**config.mk**
```make
export PLATFORM = ihp-sg13g2
export DESIGN_NAME = cdc_mmio_bridge
export DESIGN_NICKNAME = d
export VERILOG_FILES = /design/src/rtl/cdc_mmio_bridge_pkg.sv /design/src/rtl/cdc_mmio_bridge_fifo.sv /design/src/rtl/cdc_mmio_bridge.sv
export SDC_FILE = /design/constraint.sdc
export NUM_CORES = 1
export LEC_CHECK = 0
export BUFFER_PORTS_ARGS = -buffer_cell sg13g2_buf_2
export CORE_MARGIN = 22
export CORE_UTILIZATION = 35
export CTS_BUF_LIST = sg13g2_buf_4 sg13g2_buf_8
export DETAILED_ROUTE_END_ITERATION = 8
export SLEW_MARGIN = 25
export SYNTH_ARGS = -nofsm -noshare
export SYNTH_HDL_FRONTEND = slang
export SYNTH_SLANG_ARGS = --single-unit
```
**constraint.sdc**
```tcl
create_clock -name clk_i -period 2.4 [get_ports clk_i]
set_clock_uncertainty 0.1 [all_clocks]
set_input_delay 0.24 -clock clk_i [delete_from_list [all_inputs] [get_ports clk_i]]
set_output_delay 0.24 -clock clk_i [all_outputs]
set_load 0.01 [all_outputs]
```
**src/rtl/cdc_mmio_bridge_pkg.sv**
```systemverilog
// Shared register indices, bit positions and payload types for the CDC MMIO bridge.
package cdc_mmio_bridge_pkg;

  // Word register indices on addr_i
  typedef enum logic [1:0] {
    CDC_REG_DATA   = 2'd0,
    CDC_REG_STATUS = 2'd1,
    CDC_REG_CTRL   = 2'd2,
    CDC_REG_ERR    = 2'd3
  } cdc_reg_e;

  localparam int unsigned REG_W          = 32;
  localparam int unsigned CNT_W          = 8;

  // DATA register
  localparam int unsigned DATA_VALID_BIT = 31;

  // STATUS register
  localparam int unsigned STAT_RX_CNT_LSB = 0;
  localparam int unsigned STAT_TX_CNT_LSB = 8;
  localparam int unsigned STAT_RX_EMPTY   = 16;
  localparam int unsigned STAT_RX_FULL    = 17;
  localparam int unsigned STAT_TX_EMPTY   = 18;
  localparam int unsigned STAT_TX_FULL    = 19;

  // CTRL register
  localparam int unsigned CTRL_RX_THR_LSB = 0;
  localparam int unsigned CTRL_TX_THR_LSB = 8;
  localparam int unsigned CTRL_RX_IE      = 16;
  localparam int unsigned CTRL_TX_IE      = 17;
  localparam int unsigned CTRL_ERR_IE     = 18;
  localparam int unsigned CTRL_RX_FLUSH   = 19;
  localparam int unsigned CTRL_TX_FLUSH   = 20;
  localparam int unsigned CTRL_STORE_W    = 19;

  // ERR register
  localparam int unsigned ERR_TXOVF  = 0;
  localparam int unsigned ERR_RXUNF  = 1;
  localparam int unsigned ERR_RXDROP = 2;
  localparam int unsigned ERR_W      = 3;

  // Persistent CTRL fields, laid out to match CTRL[18:0]
  typedef struct packed {
    logic             err_ie;
    logic             tx_ie;
    logic             rx_ie;
    logic [CNT_W-1:0] tx_thresh;
    logic [CNT_W-1:0] rx_thresh;
  } cdc_ctrl_t;

  // Clamp a FIFO occupancy to the 8-bit STATUS field
  function automatic logic [CNT_W-1:0] sat8(input logic [31:0] c);
    return (c > 32'd255) ? 8'hFF : c[CNT_W-1:0];
  endfunction

endpackage

```
**src/rtl/cdc_mmio_bridge_fifo.sv**
```systemverilog
// Synchronous FIFO with flush; head symbol presented combinationally from storage.
// Ports: clk_i/rst_i, push/pop/flush controls, wdata in, rdata (head, 0 when empty),
//        count/full/empty status derived from the registered occupancy.
module sync_fifo #(
  parameter int unsigned DEPTH = 16,
  parameter int unsigned WIDTH = 8
) (
  input  logic                   clk_i,
  input  logic                   rst_i,
  input  logic                   push,
  input  logic                   pop,
  input  logic                   flush,
  input  logic [WIDTH-1:0]       wdata,
  output logic [WIDTH-1:0]       rdata,
  output logic [$clog2(DEPTH):0] count,
  output logic                   full,
  output logic                   empty
);

  localparam int unsigned PW = $clog2(DEPTH);
  localparam int unsigned CW = PW + 1;

  logic [WIDTH-1:0] mem [DEPTH];
  logic [PW-1:0]    wr_ptr;
  logic [PW-1:0]    rd_ptr;
  logic             do_push;
  logic             do_pop;

  assign full    = (count == CW'(DEPTH));
  assign empty   = (count == '0);
  assign do_push = push && !full;
  assign do_pop  = pop && !empty;
  assign rdata   = empty ? '0 : mem[rd_ptr];

  // Pointers and occupancy; flush overrides any same-cycle traffic
  always_ff @(posedge clk_i or posedge rst_i) begin
    if (rst_i) begin
      wr_ptr <= '0;
      rd_ptr <= '0;
      count  <= '0;
    end else if (flush) begin
      wr_ptr <= '0;
      rd_ptr <= '0;
      count  <= '0;
    end else begin
      if (do_push) wr_ptr <= wr_ptr + PW'(1);
      if (do_pop)  rd_ptr <= rd_ptr + PW'(1);
      case ({do_push, do_pop})
        2'b10:   count <= count + CW'(1);
        2'b01:   count <= count - CW'(1);
        default: count <= count;
      endcase
    end
  end

  // Storage array, no reset needed: contents are only visible through rd_ptr when non-empty
  always_ff @(posedge clk_i) begin
    if (do_push && !flush) mem[wr_ptr] <= wdata;
  end

endmodule

```
**src/rtl/cdc_mmio_bridge.sv**
```systemverilog
// MMIO peripheral bridging the CPU data bus to the USB_CDC byte streams.
// Ports: clk_i/rst_i; bus sel_i/read_i/write_i/addr_i/wdata_i -> rdata_o/rvalid_o;
//        irq_o level interrupt; TX stream in_data_o/in_valid_o/in_ready_i;
//        RX stream out_data_i/out_valid_i/out_ready_o.
module cdc_mmio_bridge
  import cdc_mmio_bridge_pkg::*;
#(
  parameter int unsigned RX_DEPTH = 16,
  parameter int unsigned TX_DEPTH = 16,
  parameter int unsigned DATA_W   = 8
) (
  input  logic              clk_i,
  input  logic              rst_i,
  input  logic              sel_i,
  input  logic              read_i,
  input  logic              write_i,
  input  logic [1:0]        addr_i,
  input  logic [31:0]       wdata_i,
  output logic [31:0]       rdata_o,
  output logic              rvalid_o,
  output logic              irq_o,
  output logic [DATA_W-1:0] in_data_o,
  output logic              in_valid_o,
  input  logic              in_ready_i,
  input  logic [DATA_W-1:0] out_data_i,
  input  logic              out_valid_i,
  output logic              out_ready_o
);

  localparam int unsigned RX_CW = $clog2(RX_DEPTH) + 1;
  localparam int unsigned TX_CW = $clog2(TX_DEPTH) + 1;

  cdc_reg_e          reg_sel;
  logic              rd_req;
  logic              wr_req;

  logic              rx_push, rx_pop, rx_full, rx_empty;
  logic              tx_push, tx_pop, tx_full, tx_empty;
  logic [DATA_W-1:0] rx_head;
  logic [RX_CW-1:0]  rx_count;
  logic [TX_CW-1:0]  tx_count;
  logic [CNT_W-1:0]  rx_cnt8, tx_cnt8;

  cdc_ctrl_t         ctrl_q;
  logic              rx_flush_q, tx_flush_q;
  logic [ERR_W-1:0]  err_q;
  logic [ERR_W-1:0]  err_set_c, err_clr_c;
  logic [CNT_W-1:0]  stall_q;
  logic [31:0]       rd_data_c;
  logic              irq_c;
  logic              unused_wdata;

  assign reg_sel = cdc_reg_e'(addr_i);
  assign rd_req  = sel_i && read_i;
  // Read wins over a simultaneous write
  assign wr_req  = sel_i && write_i && !read_i;

  assign out_ready_o = !rx_full;
  assign in_valid_o  = !tx_empty;

  assign rx_push = out_valid_i && out_ready_o;
  assign rx_pop  = rd_req && (reg_sel == CDC_REG_DATA) && !rx_empty;
  assign tx_push = wr_req && (reg_sel == CDC_REG_DATA) && !tx_full;
  assign tx_pop  = in_valid_o && in_ready_i;

  assign rx_cnt8 = sat8(32'(rx_count));
  assign tx_cnt8 = sat8(32'(tx_count));

  assign unused_wdata = ^wdata_i[31:21];

  sync_fifo #(.DEPTH(RX_DEPTH), .WIDTH(DATA_W)) u_rx_fifo (
    .clk_i (clk_i),
    .rst_i (rst_i),
    .push  (rx_push),
    .pop   (rx_pop),
    .flush (rx_flush_q),
    .wdata (out_data_i),
    .rdata (rx_head),
    .count (rx_count),
    .full  (rx_full),
    .empty (rx_empty)
  );

  sync_fifo #(.DEPTH(TX_DEPTH), .WIDTH(DATA_W)) u_tx_fifo (
    .clk_i (clk_i),
    .rst_i (rst_i),
    .push  (tx_push),
    .pop   (tx_pop),
    .flush (tx_flush_q),
    .wdata (wdata_i[DATA_W-1:0]),
    .rdata (in_data_o),
    .count (tx_count),
    .full  (tx_full),
    .empty (tx_empty)
  );

  // Read mux; flush bits always read back as 0
  always_comb begin
    rd_data_c = '0;
    case (reg_sel)
      CDC_REG_DATA:   rd_data_c = rx_empty ? 32'd0 : {1'b1, 15'b0, 16'(rx_head)};
      CDC_REG_STATUS: rd_data_c = {12'b0, tx_full, tx_empty, rx_full, rx_empty, tx_cnt8, rx_cnt8};
      CDC_REG_CTRL:   rd_data_c = {13'b0, ctrl_q};
      CDC_REG_ERR:    rd_data_c = {29'b0, err_q};
    endcase
  end

  // Error event detection and write-1-to-clear mask
  always_comb begin
    err_set_c             = '0;
    err_set_c[ERR_TXOVF]  = wr_req && (reg_sel == CDC_REG_DATA) && tx_full;
    err_set_c[ERR_RXUNF]  = rd_req && (reg_sel == CDC_REG_DATA) && rx_empty;
    err_set_c[ERR_RXDROP] = out_valid_i && rx_full && (stall_q == 8'hFF);
    err_clr_c             = (wr_req && (reg_sel == CDC_REG_ERR)) ? wdata_i[ERR_W-1:0] : '0;
  end

  always_comb begin
    irq_c = (ctrl_q.rx_ie && (rx_cnt8 >= ctrl_q.rx_thresh) && (ctrl_q.rx_thresh != '0)) ||
            (ctrl_q.tx_ie && (tx_cnt8 <= ctrl_q.tx_thresh)) ||
            (ctrl_q.err_ie && (|err_q));
  end

  // Bus response, control/error registers, RX stall counter and interrupt
  always_ff @(posedge clk_i or posedge rst_i) begin
    if (rst_i) begin
      rdata_o    <= '0;
      rvalid_o   <= 1'b0;
      ctrl_q     <= '0;
      rx_flush_q <= 1'b0;
      tx_flush_q <= 1'b0;
      err_q      <= '0;
      stall_q    <= '0;
      irq_o      <= 1'b0;
    end else begin
      rvalid_o <= rd_req;
      if (rd_req) rdata_o <= rd_data_c;

      if (wr_req && (reg_sel == CDC_REG_CTRL)) begin
        ctrl_q     <= cdc_ctrl_t'(wdata_i[CTRL_STORE_W-1:0]);
        rx_flush_q <= wdata_i[CTRL_RX_FLUSH];
        tx_flush_q <= wdata_i[CTRL_TX_FLUSH];
      end else begin
        rx_flush_q <= 1'b0;
        tx_flush_q <= 1'b0;
      end

      // Set has priority over a same-cycle clear
      err_q <= (err_q & ~err_clr_c) | err_set_c;

      // Consecutive cycles of an offered RX symbol refused because the FIFO is full
      if (out_valid_i && rx_full) begin
        if (stall_q != 8'hFF) stall_q <= stall_q + 8'd1;
      end else begin
        stall_q <= '0;
      end

      irq_o <= irq_c;
    end
  end

endmodule

```
### Yosys cells after proc, flatten, opt, wreduce, memory -nomap -nowiden

Memory sizes are Yosys's and may differ from the RTL's.
Cells that the tools add are included.

| cells by class | value |
|---|---|
| reductions and logical operators | 45 |
| eq/ne operators | 12 |
| bitwise operators | 3 |
| add/sub/neg operators | 9 |
| magnitude comparators | 2 |
| muxes and demuxes | 24 |

Operators by type and width:

| operator | count |
|---|---|
| one-hot mux 32 bit (4 select lines) | 1 |
| 2-to-1 mux 32 bit | 1 |
| 2-to-1 mux 4 bit | 8 |
| logical AND 1 bit | 25 |
| 2-to-1 mux 8 bit | 3 |
| one-hot mux 5 bit (2 select lines) | 2 |
| adder 4 x 1 -> 4 bit, second input constant | 4 |
| adder 5 x 1 -> 5 bit, second input constant | 2 |
| == test 5 bit, second input constant | 2 |
| zero test 5 bit | 2 |
| 2-to-1 mux 5 bit | 2 |
| subtractor 5 x 1 -> 5 bit, second input constant | 2 |
| adder 8 x 1 -> 8 bit, second input constant | 1 |
| == test 2 bit, second input constant | 4 |
| == test 8 bit, second input constant | 1 |
| >= comparator 5 x 8 -> 1 bit | 1 |
| <= comparator 5 x 8 -> 1 bit | 1 |
| != test 8 bit, second input constant | 1 |
| nonzero test 2 bit | 4 |
| nonzero test 8 bit | 1 |
| zero test 1 bit | 7 |
| == test 2 x 1 -> 1 bit, second input constant | 3 |
| 2-to-1 mux 1 bit | 6 |
| nonzero test 3 bit | 2 |
| other kinds (8) | 9 |

| storage, ports and cells | value |
|---|---|
| memories kept | 2 |
| flip-flop bits (word level) | 92 |
| output and inout bits | 44 |
| memory bits (writable) | 256 |

Memories:

| name | words | bits a word | rd ports | clocked after memory_dff | wr ports | RTL line | source |
|---|---|---|---|---|---|---|---|
| u_rx_fifo.mem | 16 | 8 | 1 | 0 | 1 | cdc_mmio_bridge_fifo.sv:23 | `logic [WIDTH-1:0] mem [DEPTH];` |
| u_tx_fifo.mem | 16 | 8 | 1 | 0 | 1 | cdc_mmio_bridge_fifo.sv:23 |  |

### Depth between registers and ports, before layout

Gate-level depths: netlist (run 1).

| logic depth | value |
|---|---|
| depth after elaboration | 8 |
| gate-level depth with buffers | 8 |

### Hierarchy

Synthesis (run 1) repeated with hierarchy kept, for this count alone.

| second synthesis, totals | value |
|---|---|
| cell total of the unflattened synthesis | 1266 |
| area total of the unflattened synthesis | 29831.4 µm² |

Modules (own cells, without submodules):

| module | instances | area each (µm²) | cells an instance |
|---|---|---|---|
| sync_fifo (u_tx_fifo) | 1 | 12557.5 | 509 |
| sync_fifo (u_rx_fifo) | 1 | 12508.2 | 491 |
| cdc_mmio_bridge | 1 | 4765.7 | 266 |

### Least setup slack after synthesis (run 1)

No wires, ideal clock.

| timing path | value |
|---|---|
| path type | reg2out |
| start point | register u_tx_fifo.rd_ptr[0] |
| end point | output in_data_o[6] |
| setup slack | 0.917 ns |
| required time | 2.060 ns |
| data arrival time | 1.143 ns |
| cell stages (with the launch flop) | 6 |
| path through | dfrbpq_1 > buf_2 > buf_1 > mux4_1 > a21oi_1 > o21ai_1 |

| between the ends | value |
|---|---|
| word-level cells in the longest chain between the ends | 2 |

Ends and longest elaborated chain:

| element | RTL line | source |
|---|---|---|
| from (decl) | cdc_mmio_bridge_fifo.sv:25 | `logic [PW-1:0] rd_ptr;` |
| from (signal assigned) | cdc_mmio_bridge_fifo.sv:47 | `if (do_pop) rd_ptr <= rd_ptr + PW'(1);` |
| memory read (16 x 8 bit) | - |  |
| 2-to-1 mux 8 bit | cdc_mmio_bridge_fifo.sv:33 | `assign rdata = empty ? '0 : mem[rd_ptr];` |
| to (decl) | cdc_mmio_bridge.sv:22 | `output logic [DATA_W-1:0] in_data_o,` |

No other way between the ends.

### Final worst setup path (run 1)

| timing path | value |
|---|---|
| start point | register u_tx_fifo.rd_ptr[2] |
| end point | output in_data_o[5] |

The elaborated chain is that of the path after synthesis.

==> results of run 1 <==
-- power by group through the flow --
stage,Sequential [W],Clock (W),Combinational (W)
6_report,0.0105,0.00319,0.00380
5_1_grt,0.0106,0.00343,0.00412
4_1_cts,0.0105,0.00323,0.00384
3_5_place_dp,0.0106,0,0.00381
3_3_place_gp,0.0105,0,0.00376
2_1_floorplan,0.0102,0,0.00323
-- worst max-delay path by stage --
stage,end,slack [ns],cells after the start
finish,in_data_o[5],0.40,6
global route,in_data_o[7],0.17,6
CTS,in_data_o[7],0.30,6
detailed placement,u_tx_fifo.mem[2][6],0.35,6
global placement,u_tx_fifo.mem[2][3],0.38,6
floorplan,ctrl_q[0],0.45,1
-- state kept, by name (all words and copies together) (netlist names), 3 cells and up --
| name | count |
|---|---|
| err_q | 3 |
| rdata_o | 21 |
| ctrl_q | 19 |
| u_rx_fifo.count | 5 |
| u_rx_fifo.mem | 128 |
| u_tx_fifo.wr_ptr | 4 |
| u_rx_fifo.wr_ptr | 4 |
| u_tx_fifo.mem | 128 |
| u_tx_fifo.rd_ptr | 4 |
| u_rx_fifo.rd_ptr | 4 |
| u_tx_fifo.count | 5 |
| stall_q | 8 |
-- logic make-up (layout without fill, tap and decap cells) --
kind of cell / after synthesis / after routing / synth area share, %
compound gates: 108 / 108 / 3.69
xor+xnor: 17 / 17 / 0.845
buf+inv: 165 / 283 / 4.83
flops: 337 / 337 / 56.5
mux: 360 / 360 / 27.1
other cells: 2 / 267 / 0.0497
simple gates: 231 / 231 / 7.01
-- layout make-up --
| cell class | instances | area [sq um] | share of cell area (%) |
|---|---|---|---|
| inverters | 28 | 154 | 0.469 |
| clock inverters | 3 | 23.6 | 0.0717 |
| clock buffers | 57 | 1340 | 4.09 |
| repair buffers | 195 | 1650 | 5.02 |
| flip-flops and latches | 337 | 16500 | 50.2 |
| multi-input cells | 716 | 11300 | 34.3 |
| tie cells | 267 | 1940 | 5.89 |
-- critical path, cell delays in order (launching register included) --
cell      delay, ns
dfrbpq_1       0.36
buf_2          0.29
mux4_1         0.30
mux2_1         0.15
nand2_1        0.06
o21ai_1        0.08
buf_2          0.11
-- timing repair --
action | 4_1_cts | 5_1_grt
setup endpoints to repair | 0 | 0
endpoints found under the hold margin | 7 | 3
hold buffers | 7 | 3
-- metal layers --
metal   global-route usage [%]  up-vias  routed length, um
Metal1                       -     5156                  -
Metal2                    14.5     4416              27700
Metal3                    9.35      121              21700
Metal4                  0.0306        0                613
Metal5                       0        -                  0
-- placed cells by master (no fill, tap or decap), types with 30 or more instances in the layout --
master	n
dfrbpq_1	337
nor2_1	52
mux4_1	69
buf_2	77
tiehi	256
buf_8	57
a21oi_1	30
buf_1	107
mux2_1	291
nand2_1	56
o21ai_1	43
-- stage by stage --
stage | util [%] | area [sq um] | hold slack [ns]
global placement | 37.9 | 31400 | 0.175
floorplan | - | 31100 | 0.179
detailed placement | 37.9 | 31400 | 0.178
finish | 39.7 | 32900 | 0.0345
CTS | 39.6 | 32900 | 0.00423
global route | 39.7 | 32900 | 0.00128
==> impl_metrics.tcl, run 1 <==
set metrics [dict create \
    syn-mean-instance-area_sq_um 24.0 \
    synthDistinctLibCells 41 \
    status "completed" \
    p_int_w 0.0139 \
    cts-resized-gates 0 \
    finalMaxSlewViolations 0 \
    synthTopCellsByCount "dfrbpq_1 (337), mux2_1 (291), buf_1 (88)" \
    antenna_found_initial 0 \
    tns_ns 0 \
    drive_gt1_share_pct 9.42 \
    synth_top_cell_area_share_pct 56.5 \
    cts.clk_slew.worst_paths_ns 0.03 \
    io_pins 93 \
    first_iter_violations 415 \
    synth_most_common_cell "dfrbpq_1" \
    dr.pass1.iters 4 \
    clockRootBuffer "buf_8" \
    cts_max_path_buffers 3 \
    fin_crit_sh_pct 83.3 \
    grt-ovfl-total 0 \
    timing.fmax_mhz 500 \
    rr_startpoint "u_rx_fifo.count[0]" \
    synth_top_cell_by_area "dfrbpq_1" \
    placementRows 76 \
    cts_tree "built" \
    finalNetCount 1646 \
    syn_area_sq_um 29200 \
    ant_nets 0 \
    r2r_cells 6 \
    clk_latency_ns 0.31 \
    clock_power_share_pct 18.3 \
    postCtsSetupRepairBufs 0 \
    dp_slack_ns 0.346 \
    slew_headroom_pct 75.0 \
    synth_flop_cell "dfrbpq_1" \
    areaGrowthSynthToFinish_pct 12.6 \
    worst_pin_slew_ns 0.627 \
    final_cells 1603 \
    endpoint_kind "primary output" \
    finalWorstSetupSlack_ns 0.400 \
    hold_class "input port to flop" \
    grt_max_degree 9 \
    p_sw_w 0.00357 \
    yosysWarningCount 1 \
    min_to "u_rx_fifo.mem[0][3]" \
    fin_total_pwr_w 0.0174 \
    die_area_sq_um 111000 \
    drc 0 \
    hold_viol 0 \
    p_comb_share_pct 21.8 \
    wl_per_cell_um 31.2 \
    yosys-top-cells-area "dfrbpq_1 (57%), mux2_1 (18%), mux4_1 (9.0%)" \
    synth_cells 1220 \
    worstPathRequired_ns 2.06 \
    drv_fanout 0 \
    rrSetupSlack_ns 0.64 \
    portBuffers 70 \
    final-setup-viol-count 0 \
    gp_congestion 0.483 \
    die_x_um 333 \
    start_kind "flop" \
    leakage_nw 3310 \
    cp_max_fo 8 \
    worstReg2RegEnd "u_rx_fifo.mem[11][4]" \
    viasPerCell 6.05 \
    drt_wl_total_um 50000 \
    drv_cap 0 \
    n_antenna_cell 0 \
    p_seq_share_pct 59.9 \
    nFillCells 4901 \
    routed-via-count 9693 \
    dp.cells 1533 \
    core_sq_um 82900 \
    htreeDepth 3 \
    period_minus_slack_ns 2.00 \
    cts_buffers 52 \
    p_per_area_nw_per_um2 530 \
    grt_pass1_vias 10600 \
    rsz0062_at_grt "no" \
    hpwl_um 37800 \
    yosysSeqAreaShare_pct 56.5 \
    p_sw_share_pct 20.5 \
    grt_first_pass_wirelength_um 76200 \
    arrival_ns 1.66 \
    ys_ff_latch 337 \
    start_util_pct 35.3 \
    ir_worst_vdd_v 0.0105 \
    crit_start "u_tx_fifo.rd_ptr[2]" \
    die_h_um 333 \
    cts.sinks 337 \
    critPathKind "flop to primary output" \
    hold-path-cell-count 2 \
    track_usage_pct 5.84 \
    min_from "out_data_i[3]" \
    tap_cells 0 \
]
Note: power is estimated with default switching activity, not from simulation.
==> inputs of run 2 (changes only) <==
==> constraint.sdc (replaced) <==
create_clock -name clk_i -period 1.8 [get_ports clk_i]
set_clock_uncertainty 0.1 [all_clocks]
set_input_delay 0.18 -clock clk_i [delete_from_list [all_inputs] [get_ports clk_i]]
set_output_delay 0.18 -clock clk_i [all_outputs]
set_load 0.01 [all_outputs]
==> impl_metrics.tcl, run 2 (synthesis results as in run 1) <==
set metrics [dict create \
    hold_viol 0 \
    nFillCells 4834 \
    critPathTopFamily "simple AND/OR/NAND/NOR gates" \
    ir_worst_vdd_v 0.00817 \
    die_x_um 333 \
    drv_fanout 0 \
    grt-ovfl-total 0 \
    slew_headroom_pct 72.3 \
    p_per_area_nw_per_um2 699 \
    clk_latency_ns 0.31 \
    hold-path-cell-count 2 \
    cp_cell_sequence "nor4_2 > a21oi_2 > nand3b_1 > nor2_1 > mux2_1" \
    tap_cells 0 \
    reg.largest.list "u_rx_fifo.mem (128), u_tx_fifo.mem (128), rdata_o (21)" \
    ant_nets 0 \
    htreeDepth 3 \
    leakage_nw 3280 \
    core_sq_um 82900 \
    finalMaxSlewViolations 0 \
    hold_slack_ns 0.0662 \
    cp_slowest_cell "nor2_1" \
    status "completed" \
    final-setup-viol-count 0 \
    worst_pin_slew_ns 0.693 \
    viasPerCell 5.94 \
    die_area_sq_um 111000 \
    areaGrowthSynthToFinish_pct 15.6 \
    placementRows 76 \
    rsz0062_at_grt "yes" \
    cts.clk_slew.worst_paths_ns 0.03 \
    finalNetCount 1708 \
    rrSetupSlack_ns 0.08 \
    worstPathRequired_ns 1.88 \
    finalWorstSetupSlack_ns 0.0845 \
    final_common_cell "dfrbpq_1" \
    io_pins 93 \
    design_area_sq_um 33800 \
    grt_first_pass_wirelength_um 78800 \
    routed-via-count 9878 \
    drc 0 \
    drt_wl_total_um 52000 \
    drive_gt1_share_pct 11.6 \
    clockRootBuffer "buf_8" \
    place_area_sq_um 31800 \
    wl_metal3_um 22800 \
    r2r_cells 5 \
    cp.depth 5 \
    cts_tree "built" \
    portBuffers 70 \
    cts_buffers 52 \
    arrival_ns 1.79 \
    hold_class "input port to flop" \
    cts.sinks 337 \
    dp_slack_ns 0.0673 \
    die_h_um 333 \
    grt_pass1_vias 10800 \
    layout_common_cells "dfrbpq_1 (334), mux2_1 (291), tiehi (256), buf_1 (115), buf_2 (99)" \
    n_antenna_cell 0 \
    gp_congestion 0.486 \
    hpwl_um 38900 \
    path_buf_inv 0 \
    dr.pass1.iters 4 \
    endpoint_kind "flop" \
    first_iter_violations 400 \
    grt_max_degree 9 \
    start_kind "flop" \
    critPathKind "flop to flop" \
    antenna_found_initial 0 \
    wl_metal4_um 559 \
    cp_max_fo 8 \
    cpPeakStageDelay_ns 0.55 \
    period_minus_slack_ns 1.72 \
    drv_cap 0 \
    track_usage_pct 6.08 \
    start_util_pct 35.3 \
    metal2_length_um 28600 \
    cts_max_path_buffers 3 \
    timing.fmax_mhz 583 \
    wl_per_cell_um 31.3 \
    fin_crit_sh_pct 95.3 \
]
[run 2: worst paths after layout]
| kind | start | to |
|---|---|---|
| worst max-delay path | u_rx_fifo.count[1] | u_rx_fifo.mem[9][6] |
| worst min-delay path | wdata_i[0] | u_tx_fifo.mem[5][0] |
| worst max register to register | u_rx_fifo.count[1] | u_rx_fifo.mem[9][6] |
| worst min register to register | rdata_o[12] | rdata_o[12] |
| max in group asynchronous | rst_i | u_rx_fifo.wr_ptr[3] |
| min in group asynchronous | rst_i | rdata_o[17] |
[run 2: cell type report]
cell class                 instances  area (sq um)  area share (%)
clock buffer                      57          1340            3.98
clock inverter                     2          23.6          0.0699
inverter                          28           156           0.462
multi-input combinational        716         11300            33.5
sequential                       337         16500            48.9
tie                              267          1940            5.74
timing repair buffer             257          2490            7.38
[run 2: through the flow]
step           TNS (ns)  utilization [%]  std cells  power [W]
2_1_floorplan         0                -       1485     0.0179
3_3_place_gp          0             38.3       1569     0.0192
3_5_place_dp          0             38.3       1569     0.0193
4_1_cts         -0.0407             40.6       1658     0.0236
5_1_grt          -0.946             40.7       1664     0.0245
6_report              0             40.7       1664     0.0236
[run 2: per-layer routing]
layer	GRT usage [%]	vias up	share of wire (%)
Metal1	-	5275	-
Metal2	15.0	4500	55
Metal3	9.86	103	44
Metal4	0	0	1.1
Metal5	0	-	0
[run 2: repair_timing]
action	in CTS	in global routing
endpoints found under the hold margin	60	0
gates resized for setup	5	10
setup buffers	1	6
setup endpoints to repair	8	24
hold buffers	29	0
pin swaps	1	3
[run 2: report_power, final]
part | internal (W) | switching, W
sequential | 0.0130 | 0.000947
combinational | 0.00334 | 0.00203
clock | 0.00234 | 0.00189
==> inputs of run 3 (changes only) <==
--- a/config.mk
+++ b/config.mk
@@ -9,7 +9,9 @@
 export CORE_MARGIN = 22
 export CORE_UTILIZATION = 35
 export CTS_BUF_LIST = sg13g2_buf_4 sg13g2_buf_8
+export CTS_CLUSTER_SIZE = 7
 export DETAILED_ROUTE_END_ITERATION = 8
+export PLACE_DENSITY = 0.5
 export SLEW_MARGIN = 25
 export SYNTH_ARGS = -nofsm -noshare
 export SYNTH_HDL_FRONTEND = slang
==> constraint.sdc (replaced) <==
create_clock -name clk_i -period 2.15 [get_ports clk_i]
set_clock_uncertainty 0.1 [all_clocks]
set_input_delay 0.215 -clock clk_i [delete_from_list [all_inputs] [get_ports clk_i]]
set_output_delay 0.215 -clock clk_i [all_outputs]
set_load 0.01 [all_outputs]
==> impl_metrics.tcl, run 3 (synthesis results as in run 1) <==
set metrics [dict create \
    viasPerCell 5.89 \
    final_core_util_pct 40.4 \
    fin_crit_sh_pct 87.6 \
    io_pins 93 \
    cts_buffers 58 \
    nFillCells 4931 \
    postCtsSetupRepairBufs 0 \
    routed-via-count 9648 \
    cts_tree "built" \
    tns_ns 0 \
    fin_total_pwr_w 0.0199 \
    n_antenna_cell 0 \
    drc 0 \
    design_area_sq_um 33500 \
    dr.pass1.iters 4 \
    htreeDepth 3 \
    final_common_cell "dfrbpq_1" \
    ir_worst_vdd_v 0.00522 \
    worstPathRequired_ns 1.84 \
    period_minus_slack_ns 1.88 \
    dp_slack_ns 0.260 \
    die_area_sq_um 111000 \
    clk_latency_ns 0.32 \
    antenna_found_initial 0 \
    hold_class "input port to flop" \
    clockRootBuffer "buf_8" \
    hpwl_um 38800 \
    drv_cap 0 \
    cts.sinks 337 \
    cts.clk_slew.worst_paths_ns 0.03 \
    critPathKind "flop to primary output" \
    wl_per_cell_um 31.6 \
    ant_nets 0 \
    layout_common_cells "dfrbpq_1 (337), mux2_1 (291), tiehi (256), buf_1 (112), buf_2 (83)" \
    endpoint_kind "primary output" \
    finalNetCount 1681 \
    grt_first_pass_wirelength_um 79400 \
    start_util_pct 35.3 \
    rrSetupSlack_ns 0.35 \
    die_x_um 333 \
    status "completed" \
    arrival_ns 1.57 \
    place_area_sq_um 31600 \
    finalMaxSlewViolations 0 \
    drt_wl_total_um 51800 \
    drv_fanout 0 \
    grt-ovfl-total 0 \
    slew_headroom_pct 71.0 \
    hold_viol 0 \
    first_iter_violations 318 \
    portBuffers 70 \
    cts_max_path_buffers 3 \
    grt_pass1_vias 10900 \
    p_per_area_nw_per_um2 593 \
    rsz0062_at_grt "no" \
    gp_congestion 0.474 \
    tap_cells 0 \
    final-setup-viol-count 0 \
    core_sq_um 82900 \
    drive_gt1_share_pct 10.3 \
    timing.fmax_mhz 531 \
    cp_max_fo 8 \
    placementRows 76 \
    areaGrowthSynthToFinish_pct 14.7 \
    grt_max_degree 9 \
    reg.largest.list "u_rx_fifo.mem (128), u_tx_fifo.mem (128), rdata_o (21)" \
    track_usage_pct 6.18 \
    die_h_um 333 \
    start_kind "flop" \
    leakage_nw 3270 \
    worst_pin_slew_ns 0.728 \
    finalWorstSetupSlack_ns 0.267 \
]
[run 3: changes by cell type in the layout (fill, tap and decap cells not counted), moves of 3 or more]
cell           previous run  this run
dlygate4sd3_1            29        24
dfrbpq_2                  3         0
dfrbpq_1                334       337
buf_8                    66        69
buf_2                    99        83
buf_1                   115       112
buf_4                     5         1
[run 3: layout make-up]
type	instances	area (sq um)	share of cell area [%]
flip-flops and latches	337	16500	49.3
tie cells	267	1940	5.78
multi-input cells	716	11300	33.7
repair buffers	224	2070	6.17
clock buffers	65	1530	4.58
clock inverters	2	16.3	0.0487
inverters	28	154	0.460
[run 3: timing repair]
action / 4_1_cts / 5_1_grt
endpoints found under the setup margin: 0 / 1
hold endpoints to repair: 30 / 0
resized for setup: 0 / 1
hold buffers: 24 / 0
[run 3: final timing paths]
check,from,endpoint,depth (start not counted)
min reg2reg,rdata_o[8],rdata_o[8],2
max reg2reg,u_rx_fifo.count[0],u_rx_fifo.mem[14][0],5
max in group asynchronous,rst_i,u_rx_fifo.wr_ptr[3],4
max,u_tx_fifo.rd_ptr[1],in_data_o[2],5
min in group asynchronous,rst_i,rdata_o[3],2
min,wdata_i[5],u_tx_fifo.mem[6][5],2
[run 3: metal layers]
layer | track usage, % | wire length, um
Metal3 | 10.2 | 23000
Metal5 | 0 | 0
Metal2 | 14.9 | 28400
Metal4 | 0.0574 | 327
[run 3: power by group]
| group | switching [W] | internal [W] | total (W) |
|---|---|---|---|
| sequential | 0.000740 | 0.0109 | 0.0116 |
| combinational | 0.00168 | 0.00267 | 0.00436 |
| clock | 0.00165 | 0.00222 | 0.00387 |
| total | 0.00407 | 0.0158 | 0.0199 |
[run 3: critical path: stages, from the launching register on]
cell	delay, ns
dfrbpq_1	0.33
buf_1	0.33
mux4_1	0.31
a21oi_1	0.10
o21ai_1	0.08
buf_2	0.10
[run 3: stage by stage]
step / hold WS, ns / std cells
2_1_floorplan: 0.179 / 1485
3_3_place_gp: 0.174 / 1548
3_5_place_dp: 0.175 / 1548
4_1_cts: 0.00377 / 1639
5_1_grt: 0.00329 / 1639
6_report: 0.0382 / 1639
